### config.mk
export PLATFORM = ihp-sg13g2
export DESIGN_NAME = rock_sequencer
export DESIGN_NICKNAME = d
export VERILOG_FILES = /design/src/rtl/rock_sequencer.sv
export SDC_FILE = /design/constraint.sdc
export NUM_CORES = 1
export LEC_CHECK = 0
export BUFFER_PORTS_ARGS = -buffer_cell sg13g2_buf_2
export CAP_MARGIN = 20
export CORE_MARGIN = 18
export CORE_UTILIZATION = 54
export DETAILED_ROUTE_END_ITERATION = 7
export PLACE_DENSITY = 0.83
export REMOVE_ABC_BUFFERS = 1
export SETUP_SLACK_MARGIN = 0.4
export SLEW_MARGIN = 20
export SYNTH_ARGS = -nofsm -noshare
export SYNTH_HDL_FRONTEND = slang
export SYNTH_SLANG_ARGS = --single-unit
### constraint.sdc
create_clock -name CLK -period 2.05 [get_ports CLK]
set_clock_uncertainty 0.2 [all_clocks]
set_input_delay 0.205 -clock CLK [delete_from_list [all_inputs] [get_ports CLK]]
set_output_delay 0.205 -clock CLK [all_outputs]
set_load 0.01 [all_outputs]
### src/rtl/rock_sequencer.sv
// Rocking-motion duty sequencer for a PWM drive: ramp up, hold, ramp down, pause, repeat.
// Optional macro ROCK_SOFT_STOP_EN: Stop ramps the duty down to zero before returning to IDLE.
module rock_sequencer #(
    parameter int PERIOD        = 24000,
    parameter int STEP          = 400,
    parameter int HOLD_PERIODS  = 50,
    parameter int PAUSE_PERIODS = 50
) (
    input  logic        CLK,
    input  logic        nReset,
    input  logic        Start,
    input  logic        Stop,
    input  logic [15:0] Amplitude,
    output logic [15:0] Duty,
    output logic        Sync,
    output logic        Active,
    output logic [2:0]  State,
    output logic [7:0]  Cycles
);

    typedef enum logic [2:0] {
        S_IDLE      = 3'd0,
        S_RAMP_UP   = 3'd1,
        S_HOLD      = 3'd2,
        S_RAMP_DOWN = 3'd3,
        S_PAUSE     = 3'd4
    } state_e;

    localparam int              CW         = (PERIOD > 1) ? $clog2(PERIOD) : 1;
    localparam logic [CW-1:0]   CNT_LAST   = CW'(PERIOD - 1);
    localparam logic [16:0]     PERIOD_17  = 17'(PERIOD);
    localparam logic [16:0]     STEP_17    = 17'(STEP);
    localparam logic [15:0]     HOLD_LAST  = 16'((HOLD_PERIODS > 0) ? HOLD_PERIODS - 1 : 0);
    localparam logic [15:0]     PAUSE_LAST = 16'((PAUSE_PERIODS > 0) ? PAUSE_PERIODS - 1 : 0);

    logic [CW-1:0] cnt_q, cnt_d;
    logic          sync_q, sync_d;
    logic          start_pend_q, start_pend_d;
    logic          stop_pend_q, stop_pend_d;
    state_e        state_q, state_d;
    logic [15:0]   duty_q, duty_d;
    logic [15:0]   target_q, target_d;
    logic [15:0]   per_cnt_q, per_cnt_d;
    logic [7:0]    cycles_q, cycles_d;
    logic          active_q, active_d;
`ifdef ROCK_SOFT_STOP_EN
    logic          stopping_q, stopping_d;
`endif

    logic          boundary_s;
    logic          start_now_s;
    logic          stop_now_s;
    logic [16:0]   sum_s;
    logic [15:0]   diff_s;
    logic          down_done_s;
    logic [15:0]   amp_clamp_s;

    // Next-state logic: period counter, pending requests and the per-boundary sequencer step.
    always_comb begin
        boundary_s   = (cnt_q == CNT_LAST);
        cnt_d        = boundary_s ? {CW{1'b0}} : cnt_q + CW'(1);
        sync_d       = (cnt_d == CNT_LAST);
        start_now_s  = start_pend_q | Start;
        stop_now_s   = stop_pend_q | Stop;
        sum_s        = {1'b0, duty_q} + STEP_17;
        down_done_s  = ({1'b0, duty_q} <= STEP_17);
        diff_s       = down_done_s ? 16'd0 : duty_q - STEP_17[15:0];
        amp_clamp_s  = ({1'b0, Amplitude} > PERIOD_17) ? PERIOD_17[15:0] : Amplitude;
        state_d      = state_q;
        duty_d       = duty_q;
        target_d     = target_q;
        per_cnt_d    = per_cnt_q;
        cycles_d     = cycles_q;
`ifdef ROCK_SOFT_STOP_EN
        stopping_d   = stopping_q;
`endif

        if (boundary_s) begin
            // Requests are consumed at every boundary, whether acted on or not.
            start_pend_d = 1'b0;
            stop_pend_d  = 1'b0;
            if (stop_now_s && (state_q != S_IDLE)) begin
`ifdef ROCK_SOFT_STOP_EN
                case (state_q)
                    S_RAMP_UP, S_HOLD: begin
                        state_d    = S_RAMP_DOWN;
                        stopping_d = 1'b1;
                    end
                    S_RAMP_DOWN: begin
                        duty_d = diff_s;
                        if (down_done_s) begin
                            state_d    = S_IDLE;
                            stopping_d = 1'b0;
                        end else begin
                            stopping_d = 1'b1;
                        end
                    end
                    default: begin
                        state_d    = S_IDLE;
                        duty_d     = 16'd0;
                        stopping_d = 1'b0;
                    end
                endcase
`else
                state_d = S_IDLE;
                duty_d  = 16'd0;
`endif
            end else begin
                case (state_q)
                    S_IDLE: begin
                        duty_d = 16'd0;
                        if (start_now_s && !stop_now_s) begin
                            target_d = amp_clamp_s;
                            cycles_d = 8'd0;
                            state_d  = S_RAMP_UP;
                        end else begin
                            state_d  = S_IDLE;
                        end
                    end
                    S_RAMP_UP: begin
                        if (sum_s >= {1'b0, target_q}) begin
                            duty_d    = target_q;
                            per_cnt_d = 16'd0;
                            state_d   = (HOLD_PERIODS == 0) ? S_RAMP_DOWN : S_HOLD;
                        end else begin
                            duty_d    = sum_s[15:0];
                        end
                    end
                    S_HOLD: begin
                        if (per_cnt_q >= HOLD_LAST) begin
                            state_d   = S_RAMP_DOWN;
                        end else begin
                            per_cnt_d = per_cnt_q + 16'd1;
                        end
                    end
                    S_RAMP_DOWN: begin
                        duty_d = diff_s;
                        if (!down_done_s) begin
                            state_d = S_RAMP_DOWN;
`ifdef ROCK_SOFT_STOP_EN
                        end else if (stopping_q) begin
                            state_d    = S_IDLE;
                            stopping_d = 1'b0;
`endif
                        end else if (PAUSE_PERIODS == 0) begin
                            cycles_d = cycles_q + 8'd1;
                            target_d = amp_clamp_s;
                            state_d  = S_RAMP_UP;
                        end else begin
                            per_cnt_d = 16'd0;
                            state_d   = S_PAUSE;
                        end
                    end
                    S_PAUSE: begin
                        duty_d = 16'd0;
                        if (per_cnt_q >= PAUSE_LAST) begin
                            cycles_d = cycles_q + 8'd1;
                            target_d = amp_clamp_s;
                            state_d  = S_RAMP_UP;
                        end else begin
                            per_cnt_d = per_cnt_q + 16'd1;
                        end
                    end
                    default: begin
                        state_d = S_IDLE;
                        duty_d  = 16'd0;
                    end
                endcase
            end
        end else begin
            start_pend_d = start_now_s;
            stop_pend_d  = stop_now_s;
        end
        active_d = (state_d != S_IDLE);
    end

    // State and output registers, cleared immediately by nReset.
    always_ff @(posedge CLK or negedge nReset) begin
        if (!nReset) begin
            cnt_q        <= {CW{1'b0}};
            sync_q       <= 1'b0;
            start_pend_q <= 1'b0;
            stop_pend_q  <= 1'b0;
            state_q      <= S_IDLE;
            duty_q       <= 16'd0;
            target_q     <= 16'd0;
            per_cnt_q    <= 16'd0;
            cycles_q     <= 8'd0;
            active_q     <= 1'b0;
`ifdef ROCK_SOFT_STOP_EN
            stopping_q   <= 1'b0;
`endif
        end else begin
            cnt_q        <= cnt_d;
            sync_q       <= sync_d;
            start_pend_q <= start_pend_d;
            stop_pend_q  <= stop_pend_d;
            state_q      <= state_d;
            duty_q       <= duty_d;
            target_q     <= target_d;
            per_cnt_q    <= per_cnt_d;
            cycles_q     <= cycles_d;
            active_q     <= active_d;
`ifdef ROCK_SOFT_STOP_EN
            stopping_q   <= stopping_d;
`endif
        end
    end

    assign Duty   = duty_q;
    assign Sync   = sync_q;
    assign Active = active_q;
    assign State  = state_q;
    assign Cycles = cycles_q;

endmodule
# ---- Word-level counts from Yosys, hierarchy flattened
# Cells that the tools add are included.
dict set report classes {
  eq_ne 12
  shifts 0
  muxes 26
  n_bitwise 3
  n_mul 0
  n_addsub 5
  div 0
  magnitude_cmp 4
  reduce_logical 12
}
# cell n
set ops {}
lappend ops {{$mux 16} 9}
lappend ops {{$pmux 16 s3} 2}
lappend ops {{$pmux 16 s2} 1}
lappend ops {{$eq 15x15->1 const B} 2}
lappend ops {{$mux 3} 6}
lappend ops {{$add 16x9->17 const B} 1}
lappend ops {{$ge 17x16->1} 1}
lappend ops {{$add 16x1->16 const B} 1}
lappend ops {{$ge 16x6->1 const B} 1}
lappend ops {{$gt 16x15->1 const B} 1}
lappend ops {{$le 16x9->1 const B} 1}
lappend ops {{$mux 8} 2}
lappend ops {{$pmux 8 s2} 1}
lappend ops {{$sub 16x9->16 const B} 1}
lappend ops {{$add 15x1->15 const B} 1}
lappend ops {{$mux 15} 1}
lappend ops {{$pmux 3 s5} 1}
lappend ops {{$ne 2x2->1 const B} 6}
lappend ops {{$reduce_bool 3->1} 3}
lappend ops {{$add 8x1->8 const B} 1}
lappend ops {{$eq 3x2->1 const B} 2}
lappend ops {{$reduce_and 6->1} 1}
lappend ops {{$reduce_and 5->1} 1}
lappend ops {{$eq 3x1->1 const B} 1}
lappend ops {{10 further kinds} 14}
dict set report totals {
  output_inout_bits 29
  ramBits 0
  ff_bits 78
  input_bits 20
  elab_cells 72
  latchBits 0
  mem_bits_ro 0
  memories 0
}

# ---- Depth between registers and ports, before layout
# Gate-level depths: netlist of run 1.
dict set report logic_depth {
  word_depth 8
  ltp_mapped 14
  ltp_nobuf 9
}

# ---- Worst setup path before layout of run 1
# OpenSTA, ideal clock, no wires.
dict set report synth_timing {
  path_type {register to register}
  from {reg duty_q[13] (netlist: Duty[13])}
  to {reg per_cnt_q[12]}
  t_arrival_ns 1.670
  n_path_buf 3
  slack_ns 0.056
  path_stages_with_launch 13
  setup_ns 0.124
  cell_sequence {dfrbpq_1 > buf_1 > nor2b_1 > xnor2_1 > a221oi_1 > nand4_1 > a21o_1 > a22oi_1 > buf_8 > nand4_1 > buf_4 > or4_1 > a21oi_1}
}
dict set report synth_via {
  elab_chain_cells 4
}
# item line_no
set synth_lines {}
lappend synth_lines {{from (decl)} 41} ;# logic [15:0] duty_q, duty_d;
lappend synth_lines {{from (signal assigned)} 199} ;# duty_q <= duty_d;
lappend synth_lines {{$add 16x9->17} 65} ;# sum_s = {1'b0, duty_q} + STEP_17;
lappend synth_lines {{$ge 17x16->1} 121} ;# if (sum_s >= {1'b0, target_q}) begin
lappend synth_lines {{$ne 2x2->1 (no source line)} --}
lappend synth_lines {{$reduce_and 6->1 (no source line) (*)} --}
lappend synth_lines {{to (signal assigned)} 201} ;# per_cnt_q <= per_cnt_d;
lappend synth_lines {{to (decl)} 43} ;# logic [15:0] per_cnt_q, per_cnt_d;
# Mark *: on every way between the ends. The rest lies on a longest branch, timed or not.
# A chain may end at the register's enable or synchronous reset.

# ---- Worst setup path after layout of run 1
dict set report layout_timing {
  from {reg duty_q[6] (netlist: Duty[6])}
  to {reg duty_q[9] (netlist: Duty[9])}
}
dict set report layout_via {
  elab_chain_cells 5
}
# item line_no
set layout_lines {}
lappend layout_lines {{$add 16x9->17} 65}
lappend layout_lines {{$ge 17x16->1} 121}
lappend layout_lines {{$mux 16} 121}
lappend layout_lines {{$pmux 16 s3 (*)} 109} ;# case (state_q)
lappend layout_lines {{$mux 16 (*)} 82} ;# if (stop_now_s && (state_q != S_IDLE)) begin
# Marks and branches as above.

==> key figures, run 1 <==
Pwr
  • Switching Fraction: ~16%
  • Tot Pwr: ~3.2 mW
  • Pleak: 385 nW
  • Combinational power share: 4.3%
  • P_sw: between 0.4 and 0.5 mW
  • Int Pwr: around 2.7 mW
  • Worst vdd ir: 5.98 mV
  • Pwr dens: around 290 mW/mm^2
  • Share of total power in the clock network: 31.8%
  • Flop pwr share: 63.9%

Synthesis
  • Post-Syn Area: approximately 0.0086 mm^2
  • Ys Warns: 1
  • Syn Area/Cell: 14.6 um^2
  • Synth cell types: 32
  • Post-synthesis compound-gate area fraction: 17.6%
  • Main flop type after synthesis: dfrbpq_1
  • Largest cells by area after synthesis: dfrbpq_1 (44%), o21ai_1 (6.5%), a21oi_1 (3.9%)
  • Yosys top cell by area: dfrbpq_1
  • Mux cell area share after synthesis: 1.90%
  • Cells after synthesis: ~590
  • Xor/xnor cell area share of the yosys netlist: under 10%
  • Main combinational cell family by area after synthesis: simple AND/OR/NAND/NOR gates
  • Simple-gate share of the synthesized area: 25.2%
  • Synthesized flop and latch total: between 70 and 80
  • Seq/Total Area, Yosys: between 40 and 50%
  • Yosys top cell area share: a little over two fifths
  • Most frequent cells after synthesis: dfrbpq_1 (77), o21ai_1 (62), inv_1 (52)
  • Top-count cell post-synth: dfrbpq_1

Clock network
  • Worst skew pair latency: around 0.34 ns
  • Depth of the CTS H-tree: 4
  • Clk sink count: 77
  • Clock slew at reported path FFs: 0.04 ns
  • CTS Root Buffer Type: buf_4
  • Clock buffer count from CTS: 17
  • Max clock buf depth: 2
  • TritonCTS clock tree: done

Floorplanning
  • I/O pin cnt: 49
  • TAP cells: 0
  • Die area: about 0.026 mm^2
  • Num rows: 33
  • Effective utilization at floorplan: 54.8%
  • Die outline width: 162 um
  • Die height: approximately 160 um
  • Core area: between 0.015 and 0.02 mm^2

Worst setup path
  • R2R setup slack: 0.05 ns
  • Critical R2R Capture: Duty[9]$_DFFE_PN0P_
  • Data required, critical path: ~2.1 ns
  • Max stage delay on crit path: roughly 0.22 ns
  • CP cell instances: nand4_1, buf_2, a21o_1, and3_1, or4_1, a21oi_1, a22oi_1, buf_2, buf_1, nor2b_2, buf_8, a221oi_1, o21ai_1
  • Worst path arrival time: approximately 2.0 ns
  • Reg2reg start: Duty[6]$_DFFE_PN0P_
  • R2R cell count: 13
  • CP startpoint kind: flip-flop
  • Critical path class: flip-flop to flip-flop
  • Cell mode on critical path: buf_2
  • Slowest-stage cell, CP: dfrbpq_2
  • Max FO, Critical Path: 6
  • Critical Path Sink Type: flip-flop

Layout
  • Final net count: slightly below 800
  • P&R area growth vs syn: 26.3%
  • Share of cells above drive strength 1: between 20% and 30%
  • Diode count: 0
  • Core Util, Final: between 60 and 70%
  • Final std cells w/o fill: between 700 and 800

Timing
  • Worst-margin pin slew: around 0.27 ns
  • Fin worst setup slack: roughly 0.053 ns
  • Setup_tns: 0 ns
  • Pins over their fanout limit: 1
  • Fmax: approximately 500 MHz
  • Final hold violations: 0
  • Final period util: between 90% and 100%
  • Max Transition Viols Final: 0
  • Slew HR: between 80% and 90%
  • RSZ-0062 raised after global routing: yes
  • Final Setup Violations: 0
  • Crit path time final: around 2.0 ns

Route
  • ANT nets after route: 0
  • First-pass detailed-route iteration total: 4
  • Via count: roughly 5200
  • Routed Metal4 length: ~1900 um
  • DR top layer: Metal4
  • Residual DRC: 0
  • DRT iter0 DRCs: approximately 450
  • WL Metal2: between 10000 and 15000 um
  • WL Metal3: about 8000 um
  • Drt total wl: 20500 um
  • WL/cell: 26.4 um
  • Vias per cell: approximately 6.7

Worst hold path
  • Worst hold stages: 1
  • Hold wc startpoint: per_cnt_q[13]$_DFFE_PN0P_
  • Hold WC Path Type: flip-flop to flip-flop
  • Hold path endpoint: per_cnt_q[13]$_DFFE_PN0P_

Placed design
  • Setup WS pre-CTS: -0.0349 ns
  • Gpl congestion: between 0.5 and 0.6
  • Placed cells: between 600 and 700
  • PortBufs: 48
  • Hpwl dp: 13800 um

Global routing
  • Vias in the first global route: about 4700
  • Largest net degree at the start of global routing: 17
  • First-pass GRT wire length: 31200 um
  • Overflow after GRT: 0
  • Initial antenna violation count: 0
  • Overall routing resource usage: 10.3%

Flow run
  • Total of max-cap violations: 0

Status
  • Failing checks: max-fanout violations
  • Status: complete, but fails checks
[cell type report]
| type | count | area (um^2) |
|---|---|---|
| repair buffers | 213 | 2080 |
| flip-flops and latches | 77 | 3800 |
| clock inverters | 3 | 16.3 |
| clock buffers | 17 | 392 |
| inverters | 52 | 287 |
| multi-input cells | 414 | 4270 |
| fillers | 713 | 4840 |
[metal layers]
layer	track usage [%]	up-vias
Metal1	-	2469
Metal2	27.9	2384
Metal3	14.4	329
Metal4	0.434	0
Metal5	0	-
[how the worst max path moves through the flow]
stage	from	endpoint	slack, ns	depth (start not counted)
floorplan	Duty[4]$_DFFE_PN0P_	per_cnt_q[12]$_DFFE_PN0P_	-0.43	9
global placement	Duty[4]$_DFFE_PN0P_	Duty[11]$_DFFE_PN0P_	-0.005	12
detailed placement	Duty[5]$_DFFE_PN0P_	Duty[11]$_DFFE_PN0P_	-0.03	12
CTS	Duty[6]$_DFFE_PN0P_	per_cnt_q[12]$_DFFE_PN0P_	0.15	13
global route	Duty[9]$_DFFE_PN0P_	Duty[9]$_DFFE_PN0P_	-0.05	13
finish	Duty[6]$_DFFE_PN0P_	Duty[9]$_DFFE_PN0P_	0.05	13
[layout by cell type (no fill, tap or decap), types with 13 or more instances in the layout]
| master | instances |
|---|---|
| buf_1 | 103 |
| buf_2 | 71 |
| dfrbpq_1 | 62 |
| o21ai_1 | 62 |
| inv_1 | 53 |
| nor2_1 | 41 |
| a21oi_1 | 32 |
| nand2_1 | 29 |
| buf_8 | 25 |
| nand3_1 | 24 |
| a22oi_1 | 24 |
| dlygate4sd3_1 | 21 |
| and2_1 | 19 |
| nor2b_1 | 17 |
| nand2b_1 | 17 |
| dfrbpq_2 | 15 |
| nand4_1 | 14 |
| a221oi_1 | 14 |
| xnor2_1 | 13 |
[flip-flops by register name, summed over array words and instances, names as in the netlist]
signal        flops
Active            1
Cycles            8
Duty             16
State             3
Sync              1
cnt_q            15
per_cnt_q        16
start_pend_q      1
stop_pend_q       1
target_q         15
[logic make-up after synthesis]
group,count (synthesis)
AOI/OAI and AO/OA,149
xor gates and xnor gates,17
buffers and inverters,98
DFF,77
muxes,9
and+or+nand+nor,239
[stage by stage]
stage / hold slack, ns / instance area, um^2
final: 0.0738 / 10800
after global placement: 0.0670 / 9230
after global routing: 0.0803 / 10800
after detailed placement: 0.0674 / 9230
after CTS: 0.0765 / 10500
after floorplan: 0.0560 / 8150
[power groups by stage]
stage | clock [mW] | sequential (mW) | combinational (mW)
after floorplan | 0 | 2.04 | 0.0412
after global placement | 0 | 2.04 | 0.0999
after detailed placement | 0 | 2.04 | 0.103
after CTS | 1.02 | 2.02 | 0.132
after global routing | 1.08 | 2.02 | 0.148
final | 1.01 | 2.02 | 0.137
[worst max-delay path, delay by kind of cell, from the launching register on]
| family | cells | cell delay, ns |
|---|---|---|
| DFF | 1 | 0.22 |
| and+or+nand+nor | 4 | 0.54 |
| buffers and inverters | 4 | 0.45 |
| AOI/OAI and AO/OA | 5 | 0.46 |
[repair_timing]
action                                  in CTS  in global routing
gates resized for setup                     71                 30
hold buffers                                21                  0
setup buffers                               31                 28
pin swaps                                   47                 53
endpoints found under the setup margin      62                 59
endpoints found under the hold margin       20                  0
cloned                                       0                  0
Power figures use the tool's default switching activity.
==> run 2: changes to the inputs <==
ABC_AREA = 1   (was unset)
CORE_UTILIZATION = 53   (was 54)
==> run 2 against run 1 <==
Compared with the run above:
- sequential power about the same
- flip-flop and latch count unchanged
- synthesized area decreased by 8.0%
- combinational power decreased by 12%
- routed wire length decreased by 5.6%
- clock power about the same
- the run ends with max-fanout violations, negative setup slack unresolved
- worst setup slack got worse by 0.11 ns
- cell count decreased by 2.1%
- worst hold slack got worse by 0.0095 ns
- final area decreased by 2.9%
==> key figures, run 2 <==
Layout
  • Final std cells w/o fill: 760
  • Commonest non-fill, non-tap cells in the layout: buf_1 (106), inv_1 (75), dfrbpq_1 (66), nand2_1 (62), buf_2 (58)
  • Multi-input logic area: around 0.0036 mm^2
  • Final net count: 779
  • Share of cells above drive strength 1: a little under a third
  • Core Util, Final: 71.7%
  • P&R area growth vs syn: 33.3%
  • Most common cell after layout, fill and taps aside: buf_1
  • Register area: 0.00379 mm^2
  • Diode count: 0
  • Filler cells: between 600 and 700

Placed design
  • Gpl congestion: approximately 0.48
  • PortBufs: 48
  • Placed cells: 640
  • Hpwl dp: 11600 um

Floorplanning
  • Effective utilization at floorplan: 53.8%
  • TAP cells: 0
  • Die area: between 0.02 and 0.025 mm^2
  • Die outline width: about 160 um
  • Die height: around 160 um
  • Num rows: 32
  • I/O pin cnt: 49
  • Core area: roughly 0.015 mm^2

Worst setup path
  • Critical Path Sink Type: flip-flop
  • R2R setup slack: -0.05 ns
  • Cell family with most CP delay: simple AND/OR/NAND/NOR gates
  • Data required, critical path: 2.04 ns
  • Slowest-stage cell, CP: dfrbpq_2
  • CP cell instances: nand2_2, inv_4, a21oi_2, nand2_2, nand4_1, nor2_2, xnor2_1, nand2_2, nand2_2, nor3_2, nand2_2, buf_2, nand2_2, buf_1, buf_1, buf_1, nand3_1, o21ai_1
  • Critical R2R Capture: Duty[3]$_DFFE_PN0P_
  • Critical path class: flip-flop to flip-flop
  • CP startpoint kind: flip-flop
  • Cell mode on critical path: nand2_2
  • Max FO, Critical Path: 4
  • Max stage delay on crit path: between 0.2 and 0.25 ns
  • Buffers & Inverters on Critical Path: 5
  • Reg2reg start: Duty[5]$_DFFE_PN0P_
  • Worst Setup SP: Duty[5]$_DFFE_PN0P_
  • R2R cell count: 18
  • Worst path arrival time: roughly 2.1 ns

Synthesis
  • Syn Area/Cell: 14.4 um^2
  • Yosys top cell area share: 47.8%
  • Post-Syn Area: 0.00790 mm^2
  • Synthesized flop and latch total: 77
  • Main flop type after synthesis: dfrbpq_1
  • Most frequent cells after synthesis: inv_1 (83), nand2_1 (83), dfrbpq_1 (77)
  • Cells after synthesis: around 550
  • Largest cells by area after synthesis: dfrbpq_1 (48%), nand2_1 (7.6%), inv_1 (5.7%)
  • Synth cell types: 33
  • Seq/Total Area, Yosys: a little under half
  • Ys Warns: 1
  • Yosys top cell by area: dfrbpq_1

Clock network
  • Depth of the CTS H-tree: 4
  • TritonCTS clock tree: done
  • Clk sink count: slightly below 80
  • Clock slew at reported path FFs: 0.04 ns
  • CTS Root Buffer Type: buf_4
  • Worst skew pair latency: around 0.34 ns
  • Clock buffer count from CTS: 17
  • Max clock buf depth: 2

Worst hold path
  • Hold WC Path Type: input pin to flip-flop
  • Hold path endpoint: Duty[15]$_DFFE_PN0P_
  • Hold wc startpoint: Stop
  • Worst hold stages: 5

Route
  • Residual DRC: 0
  • Vias per cell: about 6.3
  • WL Metal3: 6810 um
  • Drt total wl: slightly below 20000 um
  • DRT iter0 DRCs: about 430
  • WL Metal2: 10200 um
  • Routed Metal4 length: between 2000 and 2500 um
  • First-pass detailed-route iteration total: 5
  • DR top layer: Metal5
  • WL/cell: 25.5 um
  • Via count: 4767
  • ANT nets after route: 0

Timing
  • Final hold violations: 0
  • Hold WS: between 0.06 and 0.07 ns
  • Final period util: 103%
  • Final Setup Violations: 27
  • Max Transition Viols Final: 0
  • Fin worst setup slack: -0.0529 ns
  • Worst-margin pin slew: 0.287 ns
  • Fmax: 476 MHz
  • RSZ-0062 raised after global routing: yes
  • Slew HR: 88.6%
  • Pins over their fanout limit: 1
  • Crit path time final: between 2 and 2.5 ns

Global routing
  • Largest net degree at the start of global routing: 17
  • Overflow after GRT: 0
  • Overall routing resource usage: about a tenth
  • Vias in the first global route: roughly 4300
  • First-pass GRT wire length: 27300 um
  • Initial antenna violation count: 0

Pwr
  • Pwr dens: roughly 300 mW/mm^2
  • Pleak: between 300 and 400 nW
  • Tot Pwr: 3.16 mW
  • Worst vdd ir: 7.98 mV

Status
  • Status: complete, but fails checks
  • Failing checks: max-fanout violations, negative setup slack

Flow run
  • Total of max-cap violations: 0
## run 2: changes by cell type after synthesis, moves of 11 or more
| cell | before | now |
|---|---|---|
| nand2_1 | 41 | 83 |
| nor2b_1 | 19 | 4 |
| nor3_1 | 13 | 25 |
| buf_1 | 32 | 3 |
| nand2_2 | 0 | 30 |
| nor2_2 | 1 | 12 |
| nand3_1 | 24 | 37 |
| and2_1 | 20 | 4 |
| a221oi_1 | 14 | 0 |
| inv_1 | 52 | 83 |
| o21ai_1 | 62 | 30 |
| a21oi_1 | 37 | 15 |
## run 2: final cells by class
| type | instances | share of cell area, % |
|---|---|---|
| Sequential cell | 77 | 36.0 |
| Clock inverter | 3 | 0.155 |
| Multi-Input combinational cell | 371 | 34.6 |
| Clock buffer | 17 | 3.72 |
| Inverter | 87 | 4.96 |
| Timing Repair Buffer | 205 | 20.6 |
## run 2: worst max-delay path by stage
| stage | depth (start not counted) | endpoint |
|---|---|---|
| after floorplan | 17 | per_cnt_q[0]$_DFFE_PN0P_ |
| after global placement | 23 | Duty[13]$_DFFE_PN0P_ |
| after global routing | 24 | Duty[3]$_DFFE_PN0P_ |
| after CTS | 18 | Duty[13]$_DFFE_PN0P_ |
| final | 18 | Duty[3]$_DFFE_PN0P_ |
| after detailed placement | 23 | Duty[13]$_DFFE_PN0P_ |
## run 2: metrics by stage
| stage | TNS [ns] | cell area, um^2 | setup slack (ns) |
|---|---|---|---|
| 2_1_floorplan | -1.80 | 7640 | -0.198 |
| 3_3_place_gp | 0 | 8520 | 0.0160 |
| 3_5_place_dp | -0.603 | 8520 | -0.0683 |
| 4_1_cts | 0 | 9800 | 0.0712 |
| 5_1_grt | -4.53 | 10500 | -0.199 |
| 6_report | -0.433 | 10500 | -0.0529 |
## run 2: cell families after synthesis
logic type      count (synthesis)  synth area share [%]
compound gates                 63                  7.74
xor+xnor                       11                  2.02
buf+inv                       101                  9.44
flops                          77                  47.8
simple gates                  297                  33.0
## run 2: report_power, final
group          switching, mW  internal [mW]
Sequential            0.0123           2.01
Clock                  0.420          0.592
Combinational         0.0663         0.0542
## run 2: tightest hold or removal path, cell delays in order
cell and delay [ns]:
buf_2 0.05, nor2_1 0.06, buf_1 0.12, nand3_1 0.06
a21oi_1 0.06
## run 2: layer usage
metal / track usage, % / up-vias
Metal5: 0 / -
Metal4: 0.754 / 2
Metal3: 12.8 / 357
Metal2: 26.4 / 2168
Metal1: - / 2240
## run 2: what timing repair did
item | CTS | global route
hold endpoints to repair | 20 | 4
pin swaps | 23 | 36
hold buffers | 19 | 1
resized for setup | 42 | 91
setup buffers | 55 | 25
endpoints found under the setup margin | 63 | 68
==> run 3: changes to the inputs <==
CTS_BUF_LIST = sg13g2_buf_16   (was unset)
CTS_CLUSTER_SIZE = 7   (was unset)
==> run 3 against run 2 <==
Compared with the run above:
- the flow still finishes with violations (max-fanout violations, negative setup slack)
- die area stayed put
- critical path depth stayed put
- global-route usage is 0.48 points higher
- non-clock buffer count is 36 higher
- clock-buffer cell count stayed put
- final area is 7.6% higher
- flip-flop and latch count stayed put
- clock power is 71% higher
- register-to-register slack worse by 0.15 ns
- total power is 23% higher
- routed wire length is 20% higher
==> key figures, run 3 (synthesized netlist as in run 2, its figures left out) <==
Layout
  • Commonest non-fill, non-tap cells in the layout: buf_1 (136), inv_1 (72), dfrbpq_1 (68), buf_2 (68), nand2_2 (58)
  • Share of cells above drive strength 1: between 30% and 40%
  • P&R area growth vs syn: 43.3%
  • Diode count: 0
  • Final std cells w/o fill: between 700 and 800
  • Final net count: 815
  • Most common cell after layout, fill and taps aside: buf_1

Pwr
  • Worst vdd ir: around 11 mV
  • Tot Pwr: 3.88 mW
  • Pwr dens: about 340 mW/mm^2
  • Pleak: 335 nW

Route
  • WL Metal3: around 7800 um
  • First-pass detailed-route iteration total: 5
  • ANT nets after route: 0
  • WL/cell: ~29 um
  • Via count: 5190
  • Drt total wl: about 23000 um
  • Routed Metal4 length: ~3700 um
  • WL Metal2: roughly 12000 um
  • DR top layer: Metal5
  • Residual DRC: 0
  • Vias per cell: between 6 and 7
  • DRT iter0 DRCs: approximately 520

Flow run
  • Total of max-cap violations: 0

Worst setup path
  • CP startpoint kind: flip-flop
  • CP cell instances: nand2_2, inv_4, a21oi_2, nand2_2, nand4_1, nor2_2, xnor2_1, nor2_1, nor3_2, nand2_2, nand3_1, buf_1, nand3_1, nor2b_2, buf_2, buf_8, buf_16, nor2b_2
  • R2R cell count: 18
  • Slowest-stage cell, CP: dfrbpq_2
  • Cell mode on critical path: nand2_2
  • Max stage delay on crit path: approximately 0.21 ns
  • Reg2reg start: Duty[4]$_DFFE_PN0P_
  • Max FO, Critical Path: 8
  • R2R setup slack: -0.20 ns
  • Worst Setup SP: Duty[4]$_DFFE_PN0P_
  • Critical R2R Capture: per_cnt_q[9]$_DFFE_PN0P_
  • Critical Path Sink Type: flip-flop
  • Worst path arrival time: ~2.2 ns
  • Data required, critical path: 1.94 ns
  • Critical path class: flip-flop to flip-flop

Placed design
  • Gpl congestion: 0.478
  • PortBufs: 48
  • Setup WS pre-CTS: -0.0683 ns
  • Hpwl dp: between 10000 and 15000 um
  • Placed cells: 640

Global routing
  • Largest net degree at the start of global routing: 17
  • Overflow after GRT: 0
  • Vias in the first global route: about 4300
  • First-pass GRT wire length: roughly 29000 um
  • Initial antenna violation count: 0
  • Overall routing resource usage: 10.1%

Floorplanning
  • Core area: about 0.015 mm^2
  • Die outline width: approximately 160 um
  • Die area: roughly 0.025 mm^2
  • Num rows: 32
  • Effective utilization at floorplan: between 50% and 60%
  • I/O pin cnt: 49
  • Die height: between 150 and 200 um
  • TAP cells: 0

Clock network
  • Clock buffer count from CTS: 17
  • CTS Root Buffer Type: buf_16
  • Worst skew pair latency: between 0.2 and 0.25 ns
  • Depth of the CTS H-tree: 4
  • Clock slew at reported path FFs: roughly 0.030 ns
  • Clk sink count: 77
  • Max clock buf depth: 2
  • TritonCTS clock tree: done

Timing
  • Final period util: 110%
  • Pins over their fanout limit: 1
  • RSZ-0062 raised after global routing: yes
  • Fmax: about 440 MHz
  • Slew HR: a little under nine tenths
  • Crit path time final: ~2.3 ns
  • Fin worst setup slack: -0.203 ns
  • Setup_tns: -5.24 ns
  • Worst-margin pin slew: 0.372 ns
  • Final hold violations: 0
  • Final Setup Violations: 35
  • Max Transition Viols Final: 0

Status
  • Failing checks: max-fanout violations, negative setup slack
  • Status: complete, but fails checks

Worst hold path
  • Hold WC Path Type: input pin to async pin
## run 3: what timing repair did
| action | 4_1_cts | 5_1_grt |
|---|---|---|
| resized for setup | 59 | 106 |
| endpoints found under the hold margin | 12 | 0 |
| pin swaps | 27 | 48 |
| setup buffers | 59 | 65 |
| setup endpoints to repair | 63 | 66 |
| hold buffers | 12 | 0 |
| cloned | 0 | 0 |
## run 3: metrics by stage
stage / util, % / hold WS [ns] / instance area, um^2
detailed placement: 58.0 / 0.0738 / 8520
global placement: 58.0 / 0.0730 / 8520
CTS: 69.3 / 0.0226 / 10200
finish: 77.1 / 0.0458 / 11300
global route: 77.1 / 0.0327 / 11300
floorplan: - / 0.0601 / 7640
## run 3: worst max path at each step
stage / cells past startpoint / endpoint
finish: 18 / per_cnt_q[9]$_DFFE_PN0P_
global route: 18 / Duty[4]$_DFFE_PN0P_
CTS: 18 / Duty[7]$_DFFE_PN0P_
detailed placement: 23 / Duty[13]$_DFFE_PN0P_
global placement: 23 / Duty[13]$_DFFE_PN0P_
floorplan: 17 / per_cnt_q[0]$_DFFE_PN0P_
## run 3: final cells by class
cell class,instances,area [um^2]
Clock buffer,17,771
Clock inverter,3,16.3
Fill cell,517,3370
Inverter,87,543
Multi-Input combinational cell,371,3680
Sequential cell,77,3790
Timing Repair Buffer,241,2520
## run 3: critical path: cells and delay by family (launching register included)
kind	cells	cell delay (ns)
flip-flops	1	0.21
buffers and inverters	5	0.39
AND/OR/NAND/NOR	11	1.06
AO/OA/AOI/OAI	1	0.07
XOR/XNOR	1	0.19
## run 3: report_power, final
part	internal, mW	switching, mW
clock network	1.20	0.528
registers	2.02	0.0129
logic	0.0471	0.0719
total	3.26	0.613
## run 3: routing by layer
layer / GRT usage [%] / up-vias
Metal1: - / 2312
Metal2: 28.5 / 2378
Metal3: 12.8 / 493
Metal4: 0.827 / 7
Metal5: 0 / -
